--- config.mk ---
export PLATFORM = asap7
export DESIGN_NAME = bmp_ram_reader
export DESIGN_NICKNAME = d
export VERILOG_FILES = /design/src/rtl/bmp_ram_reader_pkg.sv /design/src/rtl/bmp_byte_fifo.sv /design/src/rtl/bmp_ram_reader.sv
export SDC_FILE = /design/constraint.sdc
export NUM_CORES = 1
export LEC_CHECK = 0
export BUFFER_PORTS_ARGS = -buffer_cell BUFx2_ASAP7_75t_R
export CELL_PAD_IN_SITES_DETAIL_PLACEMENT = 2
export CELL_PAD_IN_SITES_GLOBAL_PLACEMENT = 2
export CORE_ASPECT_RATIO = 0.8
export CORE_MARGIN = 1.5
export CORE_UTILIZATION = 39
export CORNER = TC
export CTS_BUF_LIST = BUFx8_ASAP7_75t_R BUFx16f_ASAP7_75t_R
export DETAILED_ROUTE_END_ITERATION = 6
export PLACE_DENSITY = 0.8
export SLEW_MARGIN = 20
export SYNTH_ARGS = -nofsm -noshare
export SYNTH_HDL_FRONTEND = slang
export SYNTH_SLANG_ARGS = --single-unit
--- constraint.sdc ---
# times in ps, capacitances in fF
create_clock -name clk -period 646 [get_ports clk]
set_clock_uncertainty 10 [all_clocks]
set_input_delay 64.6 -clock clk [delete_from_list [all_inputs] [get_ports clk]]
set_output_delay 64.6 -clock clk [all_outputs]
set_load 10 [all_outputs]
--- src/rtl/bmp_ram_reader_pkg.sv ---
// Shared widths, state encoding and buffer payload for the BMP RAM reader.
package bmp_ram_reader_pkg;

  localparam int unsigned ADDR_WIDTH     = 32;
  localparam int unsigned BYTE_WIDTH     = 8;
  localparam int unsigned BMP_TOTAL_SIZE = 786486;
  localparam int unsigned FIFO_DEPTH     = 2;
  localparam int unsigned CNT_WIDTH      = 2;

  typedef enum logic [1:0] {
    IDLE  = 2'd0,
    READ  = 2'd1,
    DRAIN = 2'd2,
    DONE  = 2'd3
  } state_t;

  typedef struct packed {
    logic                  last;
    logic [BYTE_WIDTH-1:0] data;
  } fifo_entry_t;

endpackage

--- src/rtl/bmp_byte_fifo.sv ---
// Two-entry synchronous FIFO holding returned RAM bytes plus their last flag.
module bmp_byte_fifo
  import bmp_ram_reader_pkg::*;
(
  input  logic                 clk,
  input  logic                 rst,
  input  logic                 i_push,
  input  fifo_entry_t          i_wr_entry,
  input  logic                 i_pop,
  output fifo_entry_t          o_rd_entry,
  output logic                 o_full,
  output logic                 o_empty,
  output logic [CNT_WIDTH-1:0] o_count
);

  fifo_entry_t          r_mem [FIFO_DEPTH];
  logic                 r_wr_ptr;
  logic                 r_rd_ptr;
  logic [CNT_WIDTH-1:0] r_count;
  logic                 w_do_pop;
  logic                 w_do_push;

  assign o_full     = (r_count == CNT_WIDTH'(FIFO_DEPTH));
  assign o_empty    = (r_count == '0);
  assign o_count    = r_count;
  assign o_rd_entry = r_mem[r_rd_ptr];

  // A push into a full buffer is only taken when a pop frees a slot in the same cycle.
  assign w_do_pop  = i_pop && !o_empty;
  assign w_do_push = i_push && (!o_full || w_do_pop);

  always_ff @(posedge clk) begin
    if (rst) begin
      for (int i = 0; i < FIFO_DEPTH; i++) r_mem[i] <= '0;
      r_wr_ptr <= 1'b0;
      r_rd_ptr <= 1'b0;
      r_count  <= '0;
    end else begin
      if (w_do_push) begin
        r_mem[r_wr_ptr] <= i_wr_entry;
        r_wr_ptr        <= ~r_wr_ptr;
      end
      if (w_do_pop) r_rd_ptr <= ~r_rd_ptr;
      r_count <= r_count + CNT_WIDTH'(w_do_push) - CNT_WIDTH'(w_do_pop);
    end
  end

endmodule

--- src/rtl/bmp_ram_reader.sv ---
// Streams a contiguous byte range of the image RAM out as a valid/ready byte stream.
module bmp_ram_reader
  import bmp_ram_reader_pkg::*;
#(
  parameter int unsigned TOTAL_SIZE = BMP_TOTAL_SIZE
) (
  input  logic                  clk,
  input  logic                  rst,
  input  logic                  start,
  input  logic [ADDR_WIDTH-1:0] base_addr,
  input  logic [ADDR_WIDTH-1:0] len,
  output logic                  busy,
  output logic                  done,
  output logic                  RAM_rd_en,
  output logic [ADDR_WIDTH-1:0] RAM_addr,
  input  logic [BYTE_WIDTH-1:0] RAM_Q,
  output logic                  out_valid,
  input  logic                  out_ready,
  output logic [BYTE_WIDTH-1:0] out_data,
  output logic                  out_last
);

  state_t                r_state;
  state_t                w_next;
  logic [ADDR_WIDTH-1:0] r_addr;
  logic [ADDR_WIDTH-1:0] r_eff_len;
  logic [ADDR_WIDTH-1:0] r_issued;
  logic [ADDR_WIDTH-1:0] r_returned;
  logic                  r_inflight;
  logic                  w_rd_en;
  logic                  w_pop;
  logic                  w_room;
  logic                  w_full;
  logic                  w_empty;
  logic [CNT_WIDTH-1:0]  w_count;
  fifo_entry_t           w_wr_entry;
  fifo_entry_t           w_rd_entry;

  assign w_pop  = !w_empty && out_ready;
  // Buffered + in-flight bytes, less the one leaving now, must stay below the buffer depth.
  assign w_room = (3'({1'b0, w_count}) + 3'(r_inflight)) < (3'(FIFO_DEPTH) + 3'(w_pop));

  assign w_wr_entry.data = RAM_Q;
  assign w_wr_entry.last = (r_returned == r_eff_len - ADDR_WIDTH'(1));

  always_comb begin
    w_next  = r_state;
    w_rd_en = 1'b0;
    case (r_state)
      IDLE:  if (start) w_next = READ;
      READ: begin
        w_rd_en = (r_issued < r_eff_len) && w_room;
        if (w_rd_en && (r_issued == r_eff_len - ADDR_WIDTH'(1))) w_next = DRAIN;
      end
      DRAIN: if (w_pop && w_rd_entry.last) w_next = DONE;
      DONE:  w_next = IDLE;
      default: w_next = IDLE;
    endcase
  end

  always_ff @(posedge clk) begin
    if (rst) begin
      r_state    <= IDLE;
      r_addr     <= '0;
      r_eff_len  <= '0;
      r_issued   <= '0;
      r_returned <= '0;
      r_inflight <= 1'b0;
    end else begin
      r_state    <= w_next;
      r_inflight <= w_rd_en;
      if (r_state == IDLE && start) begin
        r_addr     <= base_addr;
        r_eff_len  <= (len == '0) ? ADDR_WIDTH'(TOTAL_SIZE) : len;
        r_issued   <= '0;
        r_returned <= '0;
      end
      if (w_rd_en) begin
        r_addr   <= r_addr + ADDR_WIDTH'(1);
        r_issued <= r_issued + ADDR_WIDTH'(1);
      end
      if (r_inflight) r_returned <= r_returned + ADDR_WIDTH'(1);
    end
  end

  // Issue throttling guarantees a returning byte always finds a free slot.
  always_ff @(posedge clk) begin
    if (!rst) assert (!(r_inflight && w_full && !w_pop));
  end

  bmp_byte_fifo u_fifo (
    .clk        (clk),
    .rst        (rst),
    .i_push     (r_inflight),
    .i_wr_entry (w_wr_entry),
    .i_pop      (w_pop),
    .o_rd_entry (w_rd_entry),
    .o_full     (w_full),
    .o_empty    (w_empty),
    .o_count    (w_count)
  );

  assign busy      = (r_state == READ) || (r_state == DRAIN);
  assign done      = (r_state == DONE);
  assign RAM_rd_en = w_rd_en;
  assign RAM_addr  = r_addr;
  assign out_valid = !w_empty;
  assign out_data  = w_rd_entry.data;
  assign out_last  = w_rd_entry.last && !w_empty;

endmodule
# == Word-level counts from Yosys, hierarchy flattened ==
# Memory sizes are Yosys's and may differ from the RTL's. A register that Yosys moved wholly into a read port is not among the register bits.
# Index checks and enable logic that the tools add are counted.
# classes
addsub,8
magnitude_cmp,2
n_eq_ne,9
n_mux,21
n_bitwise,2
reduce_logical,19
# ops
op,n
two-way mux 32 bit,6
adder 32 x 1 -> 32 bit (second input constant),3
equality test 32 bit,2
zero test 32 bit,1
< comparator 32 bit,1
subtractor 32 x 1 -> 32 bit (second input constant),1
two-way mux 1 bit,10
two-way mux 9 bit,1
OR reduction 9 bit,1
logical AND 1 bit,8
one-hot mux 2 bit (4 select lines),1
equality test 2 bit (second input constant),3
two-way mux 2 bit,3
!= test 2 bit (second input constant),3
zero test 2 bit,2
nonzero test 2 bit,2
adder 2 x 1 -> 3 bit,1
adder 2 x 1 -> 3 bit (first input constant),1
< comparator 3 bit,1
AND reduction 3 bit,1
adder 2 x 1 -> 2 bit,1
equality test 2 x 1 -> 1 bit (second input constant),1
zero test 1 bit,2
logical OR 1 bit,2
other kinds (2),3
# totals
ff_bits,135
mem_bits_rw,18
in_bits,76
output_inout_bits,45
word_cells,71
n_memories,1
# mem_list
memory,words,word_bits,rd,rd_ports_with_merged_regs,write_ports,line,source
u_fifo.r_mem,2,9,1,1,2,bmp_byte_fifo.sv:16,fifo_entry_t r_mem [FIFO_DEPTH];

# == Longest topological paths before layout ==
# Gate-level depths: netlist (run 1).
# logic_depth
word_depth,11
mapped_depth,13
depth_no_buf,10

# == Modules after synthesis ==
# Synthesis (run 1) repeated with hierarchy kept, for this count alone.
# unflattened
cells_unflattened,1317
hier_area_um2,156.852
# by_module_without_submodules
mod,instances,cells_each,area_per_inst_um2,seq_area_each_um2
bmp_ram_reader,1,1186,140.201,38.200
bmp_byte_fifo,1,131,16.650,6.707

# == Worst setup path before layout (run 1) ==
# No wires, ideal clock.
# synth_timing
path_kind,register to register
start,register r_issued[2]
end,register r_issued[22]
setup_ps,21.0
arrival_ps,479.2
required_time_ps,615.0
setup_slack_ps,135.8
stages_incl_launch_ff,12
n_path_buf,3
synth_period_minus_slack_ps,510.2
cell_sequence,DFFHQNx1 OR4x1 OR4x1 OR2x2 BUFx2 OR5x1 OR4x1 BUFx2 OR4x1 BUFx2 OR5x1 OAI21x1
# synth_between
elab_chain_len,4
word_cells_on_any_way,6
cone_classes,1 x add/sub; 1 x order compare; 2 x mux; 2 x reduce/logical
# synth_lines
item,line,source
"start, declared",bmp_ram_reader.sv:27,logic [ADDR_WIDTH-1:0] r_issued;
"start signal, assigned",bmp_ram_reader.sv:80,r_issued <= r_issued + ADDR_WIDTH'(1);
< comparator 32 bit,bmp_ram_reader.sv:52,w_rd_en = (r_issued < r_eff_len) && w_room;
logical AND 1 bit,bmp_ram_reader.sv:52,
two-way mux 1 bit,bmp_ram_reader.sv:49,case (r_state)
two-way mux 32 bit / nonzero test 2 bit (equally long branches),n/a,
# Several ways; a longest one is shown, not always the timed one.
# A chain may end at the register's enable or synchronous reset.

# == Worst setup path in the final report (run 1) ==
# layout_timing
start,register r_eff_len[29]
end,output port RAM_rd_en
# layout_between
elab_chain_len,3
# layout_lines
item,line,source
"start, declared",bmp_ram_reader.sv:26,logic [ADDR_WIDTH-1:0] r_eff_len;
"start signal, assigned",bmp_ram_reader.sv:74,r_eff_len <= (len == '0) ? ADDR_WIDTH'(TOTAL_SIZE) : len;
< comparator 32 bit,bmp_ram_reader.sv:52,
logical AND 1 bit,bmp_ram_reader.sv:52,
two-way mux 1 bit,bmp_ram_reader.sv:49,
"end, declared",bmp_ram_reader.sv:14,"output logic RAM_rd_en,"
# No other way between the ends.

==> reports/qor.txt, run 1 <==
Non-Filler Instances -> 1530
Core Footprint -> 392 sq um
CP Launch Type -> flop
via count -> 12701
crit-path max FO -> 37
clock latency on the worst-skew pair -> 86 ps
Inst Count DP -> 1490
sequential fraction of the synthesis area -> 0.287
Worst Setup Path Type -> reg -> out
hold_sp -> len[8]
WP data required -> 571 ps
total grt overflow -> 0
status -> completed
final setup fails -> 0
fin util -> 0.436
Diodes inserted -> 0
post-synth cell types -> 35
worst hold slack -> 4.64 ps
Worst path slowest cell -> DFFHQNx1
final critical-path required period -> 616 ps
worst hold-check path type -> in -> reg
Final Cycle Share -> 0.953
Ports -> 121
TritonCTS buffer count -> 17
CP most frequent cell -> AND4x1
average vias per placed instance -> 8.30
M3 wire length -> 2080 um
Total Wirelength -> 4460 um
Min-Delay Path Depth -> 2
Buffers on Ports -> 120
slowest stage delay, CP -> 82 ps
Reg-to-Reg End -> RAM_addr[21]$_SDFFE_PP0P_
f_max -> 1620 MHz
Crit path arrival time -> 541 ps
# clock sinks -> 154
power per cell area -> 7890 nW/um^2
H-tree levels -> 4
Yosys reg bits -> 154
FILL cells -> 2526
synth cell count leaders -> INVx1, DFFHQNx1, AND3x1
Buf/Inv on CP -> 2
top-area cell type share of the netlist area -> 0.287
async set or reset register ratio after synthesis -> 0
Area Growth Syn to Fin -> 9.32%
Max Root-Sink Buffers -> 2
Max Cap Viol -> 0
first-pass GRT wire length -> 6700 um
Syn. warnings -> 1
Placer Congestion -> 0.602
post-detail-place hpwl -> 3310 um
worst path cell trace -> XNOR2x2 > AND4x1 > AND4x1 > AND4x1 > AND4x1 > AOI221x1 > NAND2x1 > INVx3 > BUFx2
Slew Viols, Final -> 0
Worst Hold End -> r_eff_len[8]$_SDFFE_PP0P_
drc violations -> 0
M2 wire length -> 1890 um
internal reg-to-reg setup slack -> 98 ps
iteration-0 DRC count of the detailed router -> 283
GRT Total Usage -> 0.0997
endpoints failing hold -> 0
die area -> 532 sq um
maximum vdd ir drop -> 2.73 mV
area of the multi-input gates -> 97.6 sq um
ranking of synthesized cells by area -> DFFHQNx1, XNOR2x2, AND3x1
Die Y -> 20.9 um
Worst-Margin Slew -> 245 ps
leakage -> 157 nW
final net count -> 1463
post-synth top area cell -> DFFHQNx1
vias in the first global route -> 12033
synthesized cell area -> 157 sq um
register area -> 44.9 sq um
Root Driver -> BUFx8
router iterations before antenna repair -> 4
top_reg_cell synth -> DFFHQNx1
syn avg cell area -> 0.118 sq um
share of post-route cells with drive strength above 1 -> 0.311
worst reg2reg startpoint -> r_eff_len[29]$_SDFFE_PP0P_
syn_nets -> 1401
TritonCTS clock tree -> done
clock-pin slew on the worst setup and hold paths -> 15 ps
Synth Instances -> 1325
Post-Route Setup TNS -> 0 ps
die width -> 25.4 um
M4 wire length -> 343 um
starting density of the core -> 0.399
cell row count -> 65
RSZ-0062 raised after global routing -> no
top-count cell post-synth -> INVx1
FF-to-FF path depth -> 10
Post-DRT Antenna Nets -> 0
delay-heaviest family, CP -> simple AND/OR/NAND/NOR gates
pin count of the biggest net entering global routing -> 86
Worst setup EP type -> output pin
DR WL/cell -> 2.91 um
max_slew headroom -> 0.235
[registers in the layout, indices dropped and copies added (netlist names), named ones only]
| signal | flops |
|---|---|
| r_eff_len | 32 |
| r_issued | 32 |
| r_state | 2 |
| u_fifo.r_mem | 18 |
| r_inflight | 1 |
| r_returned | 32 |
| u_fifo.r_rd_ptr | 1 |
| RAM_addr | 32 |
| u_fifo.o_count | 2 |
| u_fifo.r_wr_ptr | 1 |
[power by group]
group          internal, mW  switching [mW]  leakage [nW]
combinational         0.250           0.331           112
sequential            0.351          0.0710          34.2
clock                 0.210           0.138          10.9
total                 0.811           0.540           157
[layout by cell type, fill, tap and decap left out, types with 8 or more instances in the layout]
cell type	count
AND2x2	34
AND3x1	105
AND4x1	45
AND5x1	15
AO21x1	54
AO221x1	16
AO22x1	14
AO32x1	16
AOI21x1	28
BUFx16f	17
BUFx2	127
BUFx3	12
DFFHQNx1	154
INVx1	157
NAND2x1	73
NOR2x1	68
NOR3x1	8
OA211x2	53
OA21x2	41
OAI21x1	28
OR2x2	24
OR3x1	89
OR4x1	60
OR5x1	27
XNOR2x2	88
XOR2x2	10
[cells by family after synthesis]
group | Yosys count | synth area share
compound gates | 261 | 0.188
buf+inv | 256 | 0.0904
flops | 154 | 0.287
simple gates | 550 | 0.329
xor+xnor | 98 | 0.100
fa+ha+maj | 6 | 0.00503
[per-stage QoR]
stage	power, mW	area [sq um]	setup WS (ps)
3_5_place_dp	1.01	163	103
2_1_floorplan	0.918	157	136
5_1_grt	1.39	171	14.2
6_report	1.35	171	30.4
3_3_place_gp	1.00	163	116
4_1_cts	1.35	171	26.9
[metal layers]
| layer | vias up | GRT usage | part of all wire |
|---|---|---|---|
| M1 | 4808 | - | - |
| M2 | 7217 | 0.238 | 0.42 |
| M3 | 542 | 0.193 | 0.47 |
| M4 | 134 | 0.0325 | 0.077 |
| M5 | 0 | 0.0211 | 0.031 |
| M6 | 0 | 0 | 0 |
| M7 | - | 0 | 0 |
[area by class of cell]
cell class              instances  share of cell area
multi-input cells             915               0.570
flip-flops and latches        154               0.262
repair buffers                141              0.0619
inverters                     158              0.0407
clock buffers                  21              0.0359
well taps                     130              0.0221
clock inverters                11             0.00724
[worst register-to-register path: stages, from the launching register on]
cell	delay [ps]
DFFHQNx1	82
XNOR2x2	43
AND4x1	37
AND4x1	38
AND4x1	40
AND4x1	37
AOI221x1	36
NAND2x1	34
BUFx3	88
OA211x2	63
OA21x2	22
[worst max path at each step]
stage	startpoint	to	slack, ps	cells past startpoint
6_report	r_eff_len[29]$_SDFFE_PP0P_	RAM_rd_en	30	9
5_1_grt	r_eff_len[31]$_SDFFE_PP0P_	RAM_rd_en	14	9
4_1_cts	r_eff_len[31]$_SDFFE_PP0P_	RAM_rd_en	27	9
3_5_place_dp	r_returned[0]$_SDFFE_PP0P_	r_returned[31]$_SDFFE_PP0P_	103	8
3_3_place_gp	r_returned[0]$_SDFFE_PP0P_	r_returned[31]$_SDFFE_PP0P_	116	8
2_1_floorplan	r_issued[2]$_SDFFE_PP0P_	r_issued[22]$_SDFFE_PP0P_	136	11
[what timing repair did]
action,CTS,global route
setup endpoints to repair,0,1
hold buffers,8,0
setup buffers,0,0
resized for setup,0,1
endpoints found under the hold margin,16,0
Power figures use the tool's default switching activity.
==> run 2, diff against run 1 <==
--- a/config.mk
+++ b/config.mk
@@ -8,7 +8,7 @@
 export BUFFER_PORTS_ARGS = -buffer_cell BUFx2_ASAP7_75t_R
 export CELL_PAD_IN_SITES_DETAIL_PLACEMENT = 2
 export CELL_PAD_IN_SITES_GLOBAL_PLACEMENT = 2
-export CORE_ASPECT_RATIO = 0.8
+export CORE_ASPECT_RATIO = 1.1
 export CORE_MARGIN = 1.5
 export CORE_UTILIZATION = 39
 export CORNER = TC
==> reports/qor.txt, run 2 (synthesis results as in run 1) <==
GRT Total Usage -> 0.0987 (-0.000990)
via count -> 12535 (-1.3%)
Sw Pwr -> 538 uW (-0.32%)
Max Root-Sink Buffers -> 2 (unchanged)
CP Launch Type -> flop
maximum vdd ir drop -> 2.72 mV (-0.32%)
router iterations before antenna repair -> 4 (unchanged)
M3 wire length -> 2260 um (+8.3%)
sequential power share -> 0.308 (-0.005)
clock latency on the worst-skew pair -> 81 ps (-5 ps)
# clock sinks -> 154 (unchanged)
starting density of the core -> 0.395 (-0.00398)
Ports -> 121 (unchanged)
most common cell after layout, fill and taps aside -> INVx1
f_max -> 1600 MHz (-1.6%)
first-pass GRT wire length -> 6660 um (-0.61%)
average vias per placed instance -> 8.07 (-2.8%)
vias in the first global route -> 12141 (+0.90%)
power per cell area -> 7860 nW/um^2 (-0.35%)
total grt overflow -> 0 (unchanged)
TritonCTS clock tree -> done
Worst-Margin Slew -> 229 ps (-15.7 ps)
share of post-route cells with drive strength above 1 -> 0.311 (about the same)
Root Driver -> BUFx8
Max Cap Viol -> 0 (unchanged)
die area -> 531 sq um (-0.11%)
clock share of power -> 0.268 (+0.010)
register area -> 44.9 sq um (unchanged)
Slew Viols, Final -> 0 (unchanged)
Tot Pwr -> 1.36 mW (+0.72%)
final setup fails -> 0 (unchanged)
RSZ-0062 raised after global routing -> no
area of the multi-input gates -> 97.6 sq um (unchanged)
Final Cycle Share -> 0.968 (+0.0152)
cell row count -> 77 (+18%)
FILL cells -> 2542 (+0.63%)
Area Growth Syn to Fin -> 10.5%
post-detail-place hpwl -> 3250 um (-2.0%)
status -> completed
M2 wire length -> 1710 um (-9.8%)
Sw Ratio -> 0.396 (-0.00415)
Die Y -> 24.0 um (+15%)
CTS resizes -> 0 (unchanged)
Min-Delay Path Depth -> 2 (unchanged)
Diodes inserted -> 0 (unchanged)
TritonCTS buffer count -> 17 (unchanged)
Placer Congestion -> 0.599 (-0.43%)
Worst Setup Path Type -> reg -> out
drc violations -> 0 (unchanged)
combinational power share -> 0.424 (-0.006)
Post-CTS Setup Inserts -> 0 (unchanged)
WP data required -> 571 ps (about the same)
most frequent cells in the layout -> INVx1, DFFHQNx1, BUFx2, AND3x1, OR3x1
pin count of the biggest net entering global routing -> 63 (-27%)
H-tree levels -> 4 (unchanged)
Crit path arrival time -> 551 ps (+10 ps)
leakage -> 158 nW (+0.66%)
Buffers on Ports -> 120 (unchanged)
final net count -> 1463 (unchanged)
Total Wirelength -> 4380 um (-1.6%)
M4 wire length -> 319 um (-7.0%)
crit-path max FO -> 39 (+5.4%)
Worst setup EP type -> output pin
# hold bufs at CTS -> 8 (unchanged)
max_slew headroom -> 0.284 (+0.0489)
clock-pin slew on the worst setup and hold paths -> 14 ps (about the same)
worst hold-check path type -> in -> reg
iteration-0 DRC count of the detailed router -> 319 (+13%)
final critical-path required period -> 625 ps (+9.80 ps)
FF-to-FF path depth -> 11 (+1)
Post-DRT Antenna Nets -> 0 (unchanged)
internal reg-to-reg setup slack -> 104 ps (+7 ps)
die width -> 22.1 um (-13%)
Post-Route Setup TNS -> 0 ps (unchanged)
DR WL/cell -> 2.82 um (-3.1%)
endpoints failing hold -> 0 (unchanged)
Core Footprint -> 396 sq um (+1.0%)
internal power -> 823 uW (+1.4%)
fin util -> 0.437 (about the same)
## run 2: layout make-up
class,instances,area share
sequential,154,0.259
tap,154,0.0259
multi-input combinational,915,0.564
clock buffer,21,0.0372
timing repair buffer,141,0.0623
inverter,158,0.0402
clock inverter,10,0.0112
## run 2: worst paths after layout
check / start / end
max: r_eff_len[29]$_SDFFE_PP0P_ / RAM_rd_en
max reg2reg: r_eff_len[29]$_SDFFE_PP0P_ / RAM_addr[14]$_SDFFE_PP0P_
min reg2reg: RAM_addr[0]$_SDFFE_PP0P_ / RAM_addr[0]$_SDFFE_PP0P_
min: len[3] / r_eff_len[3]$_SDFFE_PP0P_
## run 2: per-stage QoR
step           setup slack [ps]  cells  cell area (sq um)  hold WS (ps)
3_3_place_gp                112   1514                164          56.6
6_report                   20.6   1553                173          6.85
2_1_floorplan               136   1325                157          51.3
5_1_grt                  0.0689   1553                173          2.55
4_1_cts                    25.9   1553                173          1.69
3_5_place_dp                106   1514                164          56.6
## run 2: power by group through the flow
stage                     Combinational (mW)  Sequential [mW]  Clock [mW]
final                                  0.577            0.420       0.364
after floorplan                        0.526            0.393           0
after global placement                 0.571            0.426           0
after CTS                              0.579            0.419       0.368
after detailed placement               0.576            0.428           0
after global routing                   0.600            0.424       0.377
## run 2: critical path, cell delays in order, from the launching register on
cell and delay [ps]:
DFFHQNx1 83, XNOR2x2 42, AND4x1 33, AND4x1 34
AND4x1 40, AND4x1 38, AOI221x1 35, NAND2x1 29
INVx2 52, BUFx2 62
## run 2: layer usage
metal / part of all wire / GRT usage / vias to the layer above
M6: 0 / 0 / 0
M4: 0.073 / 0.0335 / 84
M2: 0.39 / 0.212 / 7183
M7: 0 / 0 / -
M3: 0.51 / 0.210 / 461
M1: - / - / 4807
M5: 0.023 / 0.0227 / 0
==> run 3, diff against run 2 <==
--- a/config.mk
+++ b/config.mk
@@ -15,6 +15,7 @@
 export CTS_BUF_LIST = BUFx8_ASAP7_75t_R BUFx16f_ASAP7_75t_R
 export DETAILED_ROUTE_END_ITERATION = 6
 export PLACE_DENSITY = 0.8
+export RECOVER_POWER = 25
 export SLEW_MARGIN = 20
 export SYNTH_ARGS = -nofsm -noshare
 export SYNTH_HDL_FRONTEND = slang
==> constraint.sdc (replaced) <==
# times in ps, capacitances in fF
create_clock -name clk -period 646 [get_ports clk]
set_clock_uncertainty 10 [all_clocks]
set_input_delay 64.6 -clock clk [delete_from_list [all_inputs] [get_ports clk]]
set_output_delay 64.6 -clock clk [all_outputs]
set_load 0.5 [all_outputs]
==> reports/qor.txt, run 3 (synthesis results as in run 1) <==
Crit. path cell count -> 10 (+1)
f_max -> 1630 MHz (+2.2%)
Area Growth Syn to Fin -> 10.2%
delay-heaviest family, CP -> simple AND/OR/NAND/NOR gates
Post-CTS Setup Inserts -> 0 (unchanged)
share of post-route cells with drive strength above 1 -> 0.311 (about the same)
FF-to-FF path depth -> 10 (-1)
Max Root-Sink Buffers -> 2 (unchanged)
area of the multi-input gates -> 97.6 sq um (unchanged)
max_slew headroom -> 0.0501 (-0.234)
crit-path max FO -> 24 (-38%)
iteration-0 DRC count of the detailed router -> 334 (+4.7%)
pin count of the biggest net entering global routing -> 63 (unchanged)
final critical-path required period -> 612 ps (-13.6 ps)
RSZ-0062 raised after global routing -> no
Worst setup EP type -> output pin
CP Launch Type -> flop
worst reg2reg startpoint -> r_eff_len[29]$_SDFFE_PP0P_
Worst-Margin Slew -> 304 ps (+75.0 ps)
Placer Congestion -> 0.602 (+0.52%)
worst hold slack -> 7.30 ps (+0.452 ps)
Total Wirelength -> 4340 um (-0.89%)
Diodes inserted -> 0 (unchanged)
vias in the first global route -> 12172 (+0.26%)
Buf/Inv on CP -> 3 (+1)
end of the critical path -> RAM_rd_en
leakage -> 157 nW (-0.70%)
maximum vdd ir drop -> 2.94 mV (+8.3%)
clock-pin slew on the worst setup and hold paths -> 14 ps (about the same)
via count -> 12518 (-0.14%)
Ports -> 121 (unchanged)
average vias per placed instance -> 8.05 (-0.26%)
clock latency on the worst-skew pair -> 83 ps (+2 ps)
worst slack at placement -> 106 ps (-0.0900 ps)
status -> completed
WP data required -> 571 ps (about the same)
worst hold-check path type -> in -> reg
die width -> 22.1 um (unchanged)
FILL cells -> 2570 (+1.1%)
Post-Route Setup TNS -> 0 ps (unchanged)
post-detail-place hpwl -> 3220 um (-0.69%)
Buffers on Ports -> 120 (unchanged)
most common cell after layout, fill and taps aside -> INVx1
Slew Viols, Final -> 0 (unchanged)
die area -> 531 sq um (unchanged)
most frequent cells in the layout -> INVx1, DFFHQNx1, BUFx2, AND3x1, OR3x1
slowest stage delay, CP -> 85 ps (+2 ps)
Max Cap Viol -> 0 (unchanged)
final setup fails -> 0 (unchanged)
Post-DRT Antenna Nets -> 0 (unchanged)
post-route setup slack -> 34.2 ps (+13.6 ps)
starting density of the core -> 0.395 (unchanged)
total grt overflow -> 0 (unchanged)
CP most frequent cell -> AND4x1
# hold bufs at CTS -> 8 (unchanged)
Final Cell Area -> 173 sq um (-0.31%)
Worst Setup Path Type -> reg -> out
register area -> 44.9 sq um (unchanged)
router iterations before antenna repair -> 4 (unchanged)
first-pass GRT wire length -> 6600 um (-0.93%)
# clock sinks -> 154 (unchanged)
power per cell area -> 7340 nW/um^2 (-6.7%)
cell row count -> 77 (unchanged)
final net count -> 1464 (+0.068%)
endpoints failing hold -> 0 (unchanged)
internal reg-to-reg setup slack -> 99 ps (-5 ps)
Core Footprint -> 396 sq um (unchanged)
Reg-to-Reg End -> RAM_addr[19]$_SDFFE_PP0P_
Crit path arrival time -> 537 ps (-14 ps)
GRT Total Usage -> 0.0977 (-0.00104)
Placed Area -> 164 sq um (about the same)
H-tree levels -> 4 (unchanged)
CP startpoint -> r_eff_len[31]$_SDFFE_PP0P_
TritonCTS clock tree -> done
worst path cell trace -> XNOR2x2 > AND4x1 > AND4x1 > AND4x1 > AND4x1 > AOI221x1 > NAND2x1 > INVx2 > BUFx3 > BUFx2
TritonCTS buffer count -> 17 (unchanged)
Final Cycle Share -> 0.947 (-0.0211)
Root Driver -> BUFx8
Die Y -> 24.0 um (unchanged)
DR WL/cell -> 2.79 um (-1.0%)
CTS resizes -> 0 (unchanged)
drc violations -> 0 (unchanged)
Worst path slowest cell -> DFFHQNx1
==> run 3: changes by cell type in the layout (fill, tap and decap cells not counted) <==
cell,change
BUFx16f,-3
BUFx2,+3
BUFx8,+2
INVx5,+2
BUFx10,-1
BUFx3,-1
CKINVDCx5p33,+1
CKINVDCx6p67,-1
INVx1,+1
INVx3,-1
==> run 3: routing by layer <==
metal,track usage,wire (um),vias up
M6,0,0,0
M3,0.207,2220,514
M5,0.0243,116,0
M2,0.211,1700,7096
M7,0,0,-
M4,0.0303,304,98
M1,-,-,4810
==> run 3: worst min path at each step <==
stage / to / startpoint / slack, ps / cells past startpoint
detailed placement: RAM_addr[0]$_SDFFE_PP0P_ / RAM_addr[0]$_SDFFE_PP0P_ / 57 / 1
global placement: RAM_addr[0]$_SDFFE_PP0P_ / RAM_addr[0]$_SDFFE_PP0P_ / 56 / 1
CTS: r_eff_len[3]$_SDFFE_PP0P_ / len[3] / 2 / 2
floorplan: RAM_addr[0]$_SDFFE_PP0P_ / RAM_addr[0]$_SDFFE_PP0P_ / 51 / 1
global route: r_eff_len[3]$_SDFFE_PP0P_ / len[3] / 3 / 2
finish: r_eff_len[3]$_SDFFE_PP0P_ / len[3] / 7 / 2
==> run 3: cell type report <==
type / instances / share of cell area
Clock buffer: 20 / 0.0338
Clock inverter: 12 / 0.0123
Inverter: 158 / 0.0401
Multi-Input combinational cell: 915 / 0.565
Sequential cell: 154 / 0.260
Tap cell: 154 / 0.0260
Timing Repair Buffer: 142 / 0.0620
==> run 3: metrics by stage <==
stage	instances	power [mW]	util
2_1_floorplan	1325	0.843	-
3_3_place_gp	1515	0.923	0.414
3_5_place_dp	1515	0.928	0.414
4_1_cts	1555	1.27	0.436
5_1_grt	1555	1.31	0.435
6_report	1555	1.27	0.435
==> run 3: where the power goes <==
part           switching [mW]  leakage (nW)  internal [mW]  total (mW)
clock                   0.143          10.7          0.202       0.345
sequential             0.0673          34.2          0.351       0.419
combinational           0.253           112          0.249       0.502
total                   0.463           157          0.803        1.27
